**src/rtl/serial_compare_ctrl.sv**
```systemverilog
// Bit-serial MSB-first magnitude comparator.
// One registered {p,q} cell; Zout = (A <= B).
module serial_compare_ctrl #(
  parameter int N          = 8,
  parameter int EARLY_EXIT = 0
) (
  input  logic         clk,
  input  logic         rst,
  input  logic         start,
  input  logic [N-1:0] A,
  input  logic [N-1:0] B,
  output logic         busy,
  output logic         done,
  output logic         Zout,
  output logic [1:0]   pq
);

  localparam int CW = (N > 1) ? $clog2(N) : 1;

  localparam logic [1:0] PQ_EQ = 2'b01;
  localparam logic [1:0] PQ_GT = 2'b10;
  localparam logic [1:0] PQ_LT = 2'b11;

  typedef enum logic [1:0] {
    S_IDLE,
    S_RUN,
    S_DONE
  } state_t;

  state_t r_state;
  state_t w_next;

  logic [N-1:0]  r_a;
  logic [N-1:0]  r_b;
  logic [CW-1:0] r_cnt;
  logic          r_z;
  logic [1:0]    r_pq;

  logic [1:0] w_pq_eff;
  logic [1:0] w_pq_nxt;
  logic       w_ai;
  logic       w_bi;
  logic       w_last;
  logic       w_exit;

  // Cell update from the current MSB pair; 00 behaves as "equal so far".
  always_comb begin
    w_ai     = r_a[N-1];
    w_bi     = r_b[N-1];
    w_pq_eff = (r_pq == 2'b00) ? PQ_EQ : r_pq;
    w_pq_nxt = w_pq_eff;
    if (w_pq_eff == PQ_EQ) begin
      if (w_ai == w_bi)
        w_pq_nxt = PQ_EQ;
      else if (w_ai)
        w_pq_nxt = PQ_GT;
      else
        w_pq_nxt = PQ_LT;
    end
    w_last = (r_cnt == '0);
    w_exit = w_last ||
             ((EARLY_EXIT != 0) && (w_pq_nxt != PQ_EQ));
  end

  // State register.
  always_ff @(posedge clk) begin
    if (rst)
      r_state <= S_IDLE;
    else
      r_state <= w_next;
  end

  // Next-state and handshake outputs.
  always_comb begin
    w_next = r_state;
    busy   = 1'b0;
    done   = 1'b0;
    unique case (r_state)
      S_IDLE: begin
        if (start)
          w_next = S_RUN;
      end
      S_RUN: begin
        busy = 1'b1;
        if (w_exit)
          w_next = S_DONE;
      end
      S_DONE: begin
        done   = 1'b1;
        w_next = S_IDLE;
      end
      default: w_next = S_IDLE;
    endcase
  end

  // Operand shift registers, bit counter, cell state and result.
  always_ff @(posedge clk) begin
    if (rst) begin
      r_a   <= '0;
      r_b   <= '0;
      r_cnt <= '0;
      r_z   <= 1'b0;
      r_pq  <= PQ_EQ;
    end else begin
      unique case (r_state)
        S_IDLE: begin
          if (start) begin
            r_a   <= A;
            r_b   <= B;
            r_pq  <= PQ_EQ;
            r_cnt <= CW'(N - 1);
          end
        end
        S_RUN: begin
          r_a   <= r_a << 1;
          r_b   <= r_b << 1;
          r_pq  <= w_pq_nxt;
          r_cnt <= (N == 1) ? '0 : r_cnt - CW'(1);
          if (w_exit)
            r_z <= (w_pq_nxt != PQ_GT);
        end
        default: ;
      endcase
    end
  end

  assign Zout = r_z;
  assign pq   = r_pq;

endmodule

```
**config.mk**
```make
export PLATFORM = asap7
export DESIGN_NAME = serial_compare_ctrl
export DESIGN_NICKNAME = d
export VERILOG_FILES = /design/src/rtl/serial_compare_ctrl.sv
export SDC_FILE = /design/constraint.sdc
export NUM_CORES = 1
export LEC_CHECK = 0
export BUFFER_PORTS_ARGS = -buffer_cell BUFx2_ASAP7_75t_R
export CAP_MARGIN = 40
export CORE_MARGIN = 1.5
export CORE_UTILIZATION = 35
export CORNER = TC
export CTS_BUF_LIST = BUFx4_ASAP7_75t_R BUFx8_ASAP7_75t_R
export CTS_CLUSTER_SIZE = 28
export DETAILED_ROUTE_END_ITERATION = 12
export PLACE_DENSITY_LB_ADDON = 0.08
export SLEW_MARGIN = 20
export SYNTH_ARGS = -nofsm -noshare
export SYNTH_HDL_FRONTEND = slang
export SYNTH_SLANG_ARGS = --single-unit
```
**constraint.sdc**
```tcl
# times in ps, capacitances in fF
create_clock -name clk -period 205 [get_ports clk]
set_input_delay 41 -clock clk [delete_from_list [all_inputs] [get_ports clk]]
set_output_delay 41 -clock clk [all_outputs]
set_load 2 [all_outputs]
```
==> summary.txt, run 1 <==
STA
  • Max-slew headroom: 0.8607
  • Final Worst Setup Slack: -19.89 ps
  • Max Slew Vio Count: 0
  • Post-route clock period utilization: 1.097
  • RSZ-0062 raised after global routing: yes
  • Fin crit period: about 220 ps
  • Fmax: around 4.4 GHz
  • Actual slew at the worst max-slew pin: around 45 ps
  • Layout Skew: slightly below 3 ps
  • Final hold vios: 0
  • Hold Slack: around 7.4 ps
  • Final setup viols: 3

Logic synthesis
  • Syn. warnings: 1
  • Synth cell types: 22
  • Syn_nets: 140
  • Sequential area share after synthesis: 0.3925
  • Syn_area_per_cell: ~0.15 sq um
  • Flops & latches, synth: 24
  • Gate count of the mapped netlist: ~120
  • Mapped Area: roughly 18 sq um

Power and ir drop
  • Leak: 19.46 nW
  • Switching share of power: 0.3002
  • Psw: around 100 uW
  • Internal power contribution: about 240 uW
  • PD cells: 14840 mW/mm^2
  • Peak VDD IR: 3.312 mV
  • Clock power share: 0.196
  • Combinational Power Share: 0.321
  • Total power draw: about 350 uW
  • Sequential share of power: 0.483

Die
  • DIE WIDTH: between 10 and 15 um
  • Core area: ~48 sq um
  • Row count: 25
  • Die area: 102.8 sq um
  • # IOs: 24
  • Initial Util: 0.3734
  • Die outline height: between 10 and 15 um

Hold path
  • HP Class: primary input to flip-flop
  • Min-delay src: rst

GRT
  • Largest net degree at the start of global routing: 14
  • Overflow after GRT: 0
  • Via count of the first global-routing pass: approximately 1300
  • First-pass GRT wire length: 602 um
  • GR Util All Layers: 0.04632

Critical path
  • Critical path required time: between 150 and 200 ps
  • Setup crit start kind: flip-flop
  • CP endpoint kind: primary output
  • R2r startpoint: r_state[1]$_SDFFE_PP0P_
  • WP data arrival: roughly 180 ps
  • Critical path origin: r_state[1]$_SDFFE_PP0P_
  • CP max FO: 2
  • Critical path class: flip-flop to primary output

Outcome
  • Outcome: complete, but fails checks
  • Failing checks: negative setup slack

Clock network
  • Clk buf depth: 2
  • Reg clk slew, reported paths: 25 ps
  • Clock sink count: 24
  • Clk root buf: BUFx4
  • CTS Buf Count: 3
  • H-tree Lvls: 1
  • CTS Hold Bufs: 0
  • CTS tree: built
  • Worst skew pair latency: 54 ps

Run
  • Maxcap violations: 0

Drt
  • First-pass detailed-route iteration total: 3
  • Post-route antenna net violation count: 0
  • Vias per cell: about 6.0
  • Final WL: approximately 370 um
  • DR DRC count: 0
  • Vias: 1284
  • Initial DRC Count: 45
  • WL/cell: between 1.5 and 2 um

Final layout
  • Area Growth Syn to Fin: 31.81%
  • Final Util: 0.4922
  • Layout Nets: about 190
  • Diode count: 0
  • Final Instance Count excl. Fillers: roughly 210
  • Share of layout cells above drive strength 1: 0.4756

Placed design
  • Post-DP HPWL: approximately 260 um
  • Post-Place Worst Slack: around 5.4 ps
  • Gpl congestion: 0.5050
  • Cells after DPL: roughly 200
  • Port Buffers: 23
kinds of logic after synthesis:
group,after synthesis,synth area share
AOI/OAI and AO/OA,47,0.3679
xor gates and xnor gates,1,0.008994
buffers and inverters,18,0.07359
DFF,24,0.3925
and+or+nand+nor,31,0.1570
layout by cell type (no fill, tap or decap), types with 3 or more instances in the layout:
| master | count |
|---|---|
| AOI211x1 | 4 |
| BUFx3 | 14 |
| INVx1 | 8 |
| OAI21x1 | 3 |
| AND3x1 | 5 |
| DFFHQNx1 | 24 |
| AOI221x1 | 14 |
| BUFx4 | 3 |
| OA21x2 | 18 |
| BUFx2 | 21 |
| BUFx6f | 9 |
| NOR2x1 | 4 |
| NAND2x1 | 16 |
| AO21x1 | 4 |
per-layer routing:
metal	global-route usage	vias to the layer above	wire length, um
M2	0.09843	697	152
M3	0.09197	47	181
M5	0.01126	0	8
M1	-	525	-
M4	0.02256	15	26
M7	0	-	0
M6	0	0	0
flip-flops by register name, indices dropped and copies added, names as in the netlist:
name     flops
pq           2
r_state      2
Zout         1
r_a          8
r_b          8
r_cnt        3
metrics by stage:
| stage | instance area, sq um | setup TNS (ps) |
|---|---|---|
| global route | 23.50 | -87.73 |
| finish | 23.50 | -46.91 |
| floorplan | 17.86 | -53.03 |
| CTS | 23.01 | -119.9 |
| detailed placement | 21.70 | 0 |
| global placement | 21.70 | 0 |
worst paths after layout:
check | to | slack, ps | cells past startpoint
setup / recovery | busy | -20 | 4
hold reg to reg | Zout$_SDFFE_PP0P_ | 58 | 1
setup reg to reg | Zout$_SDFFE_PP0P_ | -8 | 7
hold / removal | Zout$_SDFFE_PP0P_ | 7 | 2
final cells by class:
class	instances	area, sq um
inverter	11	0.5978
clock buffer	3	0.3062
multi-input combinational	79	9.579
fill	234	24.25
tap	50	1.458
timing repair buffer	47	4.564
sequential	24	6.998
repair_timing:
| action | CTS | global route |
|---|---|---|
| resized for setup | 11 | 8 |
| setup buffers | 7 | 3 |
| endpoints found under the setup margin | 2 | 19 |
| cloned | 0 | 1 |
| pin swaps | 2 | 2 |
critical path: stages, from the launching register on:
cell      delay [ps]
DFFHQNx1          59
BUFx3             28
NAND2x2           17
INVx5              9
BUFx6f            17
cell usage after synthesis:
library cell | count | area share
OAI21x1 | 3 | 0.020
NAND2x1 | 16 | 0.078
OA211x2 | 2 | 0.013
INVx5 | 1 | 0.0057
BUFx3 | 2 | 0.0098
OA21x2 | 18 | 0.10
INVx1 | 9 | 0.022
AND4x1 | 2 | 0.011
AND2x2 | 3 | 0.015
NOR2x1 | 4 | 0.020
BUFx6f | 2 | 0.016
DFFHQNx1 | 24 | 0.39
AND3x1 | 5 | 0.025
BUFx2 | 2 | 0.0082
INVx4 | 1 | 0.0049
AO21x1 | 4 | 0.020
BUFx4f | 1 | 0.0065
AOI211x1 | 4 | 0.039
XNOR2x2 | 1 | 0.0090
AOI221x1 | 14 | 0.16
AO32x1 | 2 | 0.013
NAND2x2 | 1 | 0.0082
power groups by stage:
stage / combinational, mW / sequential (mW) / clock, mW
after detailed placement: 0.0965 / 0.175 / 0
final: 0.112 / 0.169 / 0.0682
after global routing: 0.117 / 0.169 / 0.0726
after CTS: 0.106 / 0.169 / 0.0700
after floorplan: 0.0714 / 0.175 / 0
after global placement: 0.0961 / 0.175 / 0
Note: power is estimated with default switching activity, not from simulation.
==> run 2, diff against run 1 <==
Clock period 205 ps to 273 ps, I/O delays scaled along.
==> run 2 against run 1 <==
Clock skew fell by 0.90 ps. Core utilization fell by 4.7 points. Clock power fell by 26%. Non-clock buffer count fell by 17. Die area did not move. Largest cell class unchanged. Critical path depth did not move. Routed wire length fell by 12%. Critical endpoint unchanged. Clock-buffer cell count did not move. Total power fell by 30%. Global-route usage fell by 0.53 points. The flow now finishes without violations. Final cell count fell by 7.9%. Sequential power fell by 24%. Largest power group unchanged.
==> summary.txt, run 2 (synthesized netlist as in run 1, its figures left out) <==
Outcome
  • Outcome: complete, no violations

Clock network
  • CTS tree: built
  • Reg clk slew, reported paths: 25 ps
  • Clock sink count: 24
  • Worst skew pair latency: approximately 53 ps
  • CTS Hold Bufs: 0
  • H-tree Lvls: 1
  • Clk buf depth: 2
  • CTS Buf Count: 3
  • Clk root buf: BUFx4

Placed design
  • Post-DP HPWL: about 240 um
  • Cells after DPL: 190
  • Port Buffers: 23
  • Gpl congestion: 0.5072

STA
  • Max-slew headroom: 0.7149
  • Fmax: between 3 and 4 GHz
  • Final hold vios: 0
  • Layout Skew: ~2 ps
  • Hold Slack: roughly 28 ps
  • Setup TNS: 0 ps
  • Actual slew at the worst max-slew pin: 91.23 ps
  • Final setup viols: 0
  • Fin crit period: around 270 ps
  • Post-route clock period utilization: 0.9730
  • RSZ-0062 raised after global routing: no
  • Max Slew Vio Count: 0

Die
  • # IOs: 24
  • Row count: 25
  • DIE WIDTH: 10.14 um
  • Initial Util: 0.3734
  • Core area: 47.75 sq um
  • Die outline height: slightly above 10 um
  • Die area: ~100 sq um

Critical path
  • Slowest cell on the critical path: DFFHQNx2
  • Critical path required time: between 200 and 250 ps
  • CP max FO: 7
  • Critical path class: flip-flop to primary output
  • CP endpoint kind: primary output
  • Slowest stage delay, CP: about 80 ps
  • WP data arrival: 211 ps
  • Setup crit start kind: flip-flop
  • CP cell instances: INVx4 > NAND2x2 > INVx5 > BUFx2

Drt
  • Initial DRC Count: 15
  • M4 routed WL: ~23 um
  • DR DRC count: 0
  • Post-route antenna net violation count: 0
  • Final WL: between 300 and 400 um
  • Routed length on M2: ~140 um
  • Vias per cell: 5.964
  • WL/cell: approximately 1.6 um
  • M3 wire length: around 140 um
  • First-pass detailed-route iteration total: 2
  • Vias: approximately 1200

Final layout
  • Final Instance Count excl. Fillers: between 150 and 200
  • Largest registers: r_a: 8 flops, r_b: 8 flops, r_cnt: 3 flops
  • Diode count: 0
  • Share of layout cells above drive strength 1: 0.4218
  • Commonest cells after routing, fill and taps aside: BUFx2, DFFHQNx1, OA21x2, NAND2x1, AOI221x1
  • Commonest non-fill, non-tap cell in the layout: BUFx2
  • Layout Nets: ~170
  • Area Growth Syn to Fin: 19.14%
  • Final Util: 0.4449

Power and ir drop
  • Total power draw: approximately 240 uW
  • Leak: about 16 nW
  • PD cells: roughly 11000 mW/mm^2
  • Peak VDD IR: approximately 2.5 mV

GRT
  • GR Util All Layers: 0.04105
  • Overflow after GRT: 0
  • First-pass GRT wire length: ~540 um
  • Largest net degree at the start of global routing: 28
  • Via count of the first global-routing pass: 1129

Run
  • Maxcap violations: 0

Hold path
  • HP Class: primary input to flip-flop
## run 2: changes by cell type in the layout (fill, tap and decap cells not counted), sizes merged
cell / delta
BUF: -17
## run 2: final timing paths
kind	start	end	slack, ps	depth (start not counted)
min	A[4]	r_a[4]$_SDFFE_PP0P_	28	3
max reg2reg	r_state[0]$_SDFFE_PP0P_	r_b[6]$_SDFFE_PP0P_	47	5
min reg2reg	Zout$_SDFFE_PP0P_	Zout$_SDFFE_PP0P_	58	1
max	r_state[0]$_SDFFE_PP0P_	busy	7	4
## run 2: timing repair
| item | 4_1_cts | 5_1_grt |
|---|---|---|
| setup buffers | 0 | 4 |
| setup endpoints to repair | 2 | 2 |
| gates resized for setup | 2 | 0 |
## run 2: cell type report
| class | count | area, sq um |
|---|---|---|
| Clock buffer | 3 | 0.3062 |
| Fill cell | 248 | 26.51 |
| Inverter | 11 | 0.5832 |
| Multi-Input combinational cell | 79 | 9.521 |
| Sequential cell | 24 | 7.028 |
| Tap cell | 50 | 1.458 |
| Timing Repair Buffer | 30 | 2.347 |
## run 2: report_power, final
part / internal, mW / switching (mW)
logic: 0.0302 / 0.0327
registers: 0.119 / 0.0102
clock network: 0.0202 / 0.0306
total: 0.169 / 0.0735
## run 2: stage by stage
step | setup WS [ps] | cell area [sq um]
CTS | 3.393 | 20.89
finish | 7.368 | 21.24
global route | 0.1775 | 21.24
detailed placement | 31.88 | 20.56
floorplan | 58.60 | 17.83
global placement | 33.61 | 20.56
## run 2: critical path, delay by kind of cell (launching register included)
family,cells,cell delay (ps)
buffers and inverters,3,59
flip-flops,1,80
AND/OR/NAND/NOR,1,17
## run 2: layer usage
layer,global-route usage,share of wire,vias to the layer above
M7,0,0,-
M5,0.01960,0.050,0
M2,0.09638,0.43,621
M3,0.06959,0.44,50
M1,-,-,491
M4,0.01612,0.071,13
M6,0,0,0
==> run 3, diff against run 2 <==
Settings changed: PLACE_DENSITY set to 0.54, PLACE_DENSITY_LB_ADDON 0.08 to unset.
==> run 3 against run 2 <==
Via count grew 2.0%. Die area did not move. First-iteration DRC count grew to 3.1 times the previous value. Largest power group unchanged. Critical endpoint unchanged. Clock-buffer cell count up 1. Non-clock buffer count stayed put. Core utilization rose by 0.46 points.
==> summary.txt, run 3 (synthesized netlist as in run 1, its figures left out) <==
STA
  • Fin crit period: ~260 ps
  • Fmax: 3.809 GHz
  • Actual slew at the worst max-slew pin: roughly 88 ps
  • Final hold vios: 0
  • Final setup viols: 0
  • Post-route clock period utilization: 0.9616
  • Max-slew headroom: 0.7251
  • Max Slew Vio Count: 0
  • Setup TNS: 0 ps
  • RSZ-0062 raised after global routing: no
  • Final Worst Setup Slack: roughly 10 ps
  • Layout Skew: roughly 2.2 ps

Die
  • Die area: around 100 sq um
  • Die outline height: just over 10 um
  • Initial Util: 0.3734
  • DIE WIDTH: ~10 um
  • # IOs: 24
  • Core area: 47.75 sq um
  • Row count: 25

Critical path
  • Setup crit start kind: flip-flop
  • Reg2Reg Setup Slack: ~48 ps
  • R2r startpoint: r_state[0]$_SDFFE_PP0P_
  • CP cell instances: INVx4 > NAND2x2 > INVx5 > BUFx2
  • CP max FO: 7
  • Critical path required time: 218 ps
  • Setup crit end: busy
  • Reg-to-reg critical path endpoint: r_b[6]$_SDFFE_PP0P_
  • CP endpoint kind: primary output
  • Slowest cell on the critical path: DFFHQNx2
  • Critical path origin: r_state[0]$_SDFFE_PP0P_
  • Critical path class: flip-flop to primary output
  • Slowest stage delay, CP: 75 ps
  • R2R depth: 5
  • WP data arrival: around 210 ps

Placed design
  • Post-DP HPWL: roughly 250 um
  • Port Buffers: 23
  • Post-Place Worst Slack: ~43 ps
  • Gpl congestion: approximately 0.5

Final layout
  • Layout Nets: between 150 and 200
  • Commonest cells after routing, fill and taps aside: DFFHQNx1, BUFx2, OA21x2, NAND2x1, AOI221x1
  • Share of layout cells above drive strength 1: 0.4189
  • Diode count: 0
  • Largest registers: r_a: 8 flops, r_b: 8 flops, r_cnt: 3 flops
  • Area Growth Syn to Fin: 20.36%
  • Fillcell total: 250

Drt
  • First-pass detailed-route iteration total: 3
  • DR DRC count: 0
  • Vias: between 1000 and 1500
  • Vias per cell: about 6
  • Final WL: between 300 and 400 um
  • Initial DRC Count: 46
  • WL/cell: approximately 1.7 um
  • Post-route antenna net violation count: 0

Outcome
  • Outcome: complete, no violations

Hold path
  • HP Class: primary input to flip-flop

Clock network
  • Reg clk slew, reported paths: about 26 ps
  • Clk buf depth: 2
  • CTS Buf Count: 3
  • Clock sink count: 24
  • Clk root buf: BUFx4
  • CTS tree: built
  • H-tree Lvls: 1
  • Worst skew pair latency: 53 ps

GRT
  • Via count of the first global-routing pass: ~1200
  • Largest net degree at the start of global routing: 27
  • First-pass GRT wire length: 540 um
  • GRT M4 Usage: 0.01773
  • Overflow after GRT: 0
  • GR Util All Layers: 0.04120
  • GR peak layer: M2
  • Global Route M2 Usage: 0.09140
  • M3 Use GR: 0.07480

Power and ir drop
  • Peak VDD IR: about 2.4 mV
  • PD cells: ~12000 mW/mm^2
  • Leak: approximately 16 nW

Run
  • Maxcap violations: 0
run 3: cell count changes in the layout (fill, tap and decap cells not counted):
cell	delta
BUFx3	-1
BUFx6f	+1
BUFx8	+1
DFFHQNx1	+1
DFFHQNx2	-1
run 3: critical path, delay by kind of cell, from the launching register on:
| family | cells | cell delay [ps] |
|---|---|---|
| simple gates | 1 | 19 |
| buf+inv | 3 | 59 |
| flops | 1 | 75 |
run 3: worst min-delay path by stage:
stage,from,endpoint,slack [ps],cells after the start
3_5_place_dp,Zout$_SDFFE_PP0P_,Zout$_SDFFE_PP0P_,58,1
5_1_grt,A[7],r_a[7]$_SDFFE_PP0P_,27,3
4_1_cts,A[3],r_a[3]$_SDFFE_PP0P_,27,3
3_3_place_gp,Zout$_SDFFE_PP0P_,Zout$_SDFFE_PP0P_,59,1
2_1_floorplan,Zout$_SDFFE_PP0P_,Zout$_SDFFE_PP0P_,56,1
6_report,A[6],r_a[6]$_SDFFE_PP0P_,27,3
run 3: timing repair:
action,4_1_cts,5_1_grt
setup buffers,2,1
setup endpoints to repair,2,1
resized for setup,1,0
hold buffers,0,0
run 3: where the power goes:
group          internal, mW  total [mW]  switching [mW]
sequential            0.119       0.128         0.00973
combinational        0.0311      0.0649          0.0339
clock                0.0323      0.0640          0.0317
run 3: area by class of cell:
cell class | count | area (sq um) | area share
flip-flops and latches | 24 | 7.013 | 0.3268
clock buffers | 4 | 0.4811 | 0.02242
repair buffers | 30 | 2.406 | 0.1121
multi-input cells | 79 | 9.521 | 0.4436
inverters | 11 | 0.5832 | 0.02717
well taps | 50 | 1.458 | 0.06793
run 3: metrics by stage:
step	hold WS, ps	power (mW)	cell area, sq um	util	std cells
floorplan	56.38	0.1846	17.83	-	121
global placement	58.65	0.1961	20.70	0.4336	191
detailed placement	57.87	0.1965	20.70	0.4336	191
CTS	26.64	0.2582	21.37	0.4476	197
global route	26.75	0.2656	21.46	0.4495	198
finish	27.50	0.2572	21.46	0.4495	198
run 3: layer usage:
layer	vias to the layer above	wire (um)	part of all wire
M1	492	-	-
M2	648	144	0.43
M4	10	28	0.084
M7	-	0	0
M6	0	0	0
M3	48	148	0.44
M5	0	13	0.039
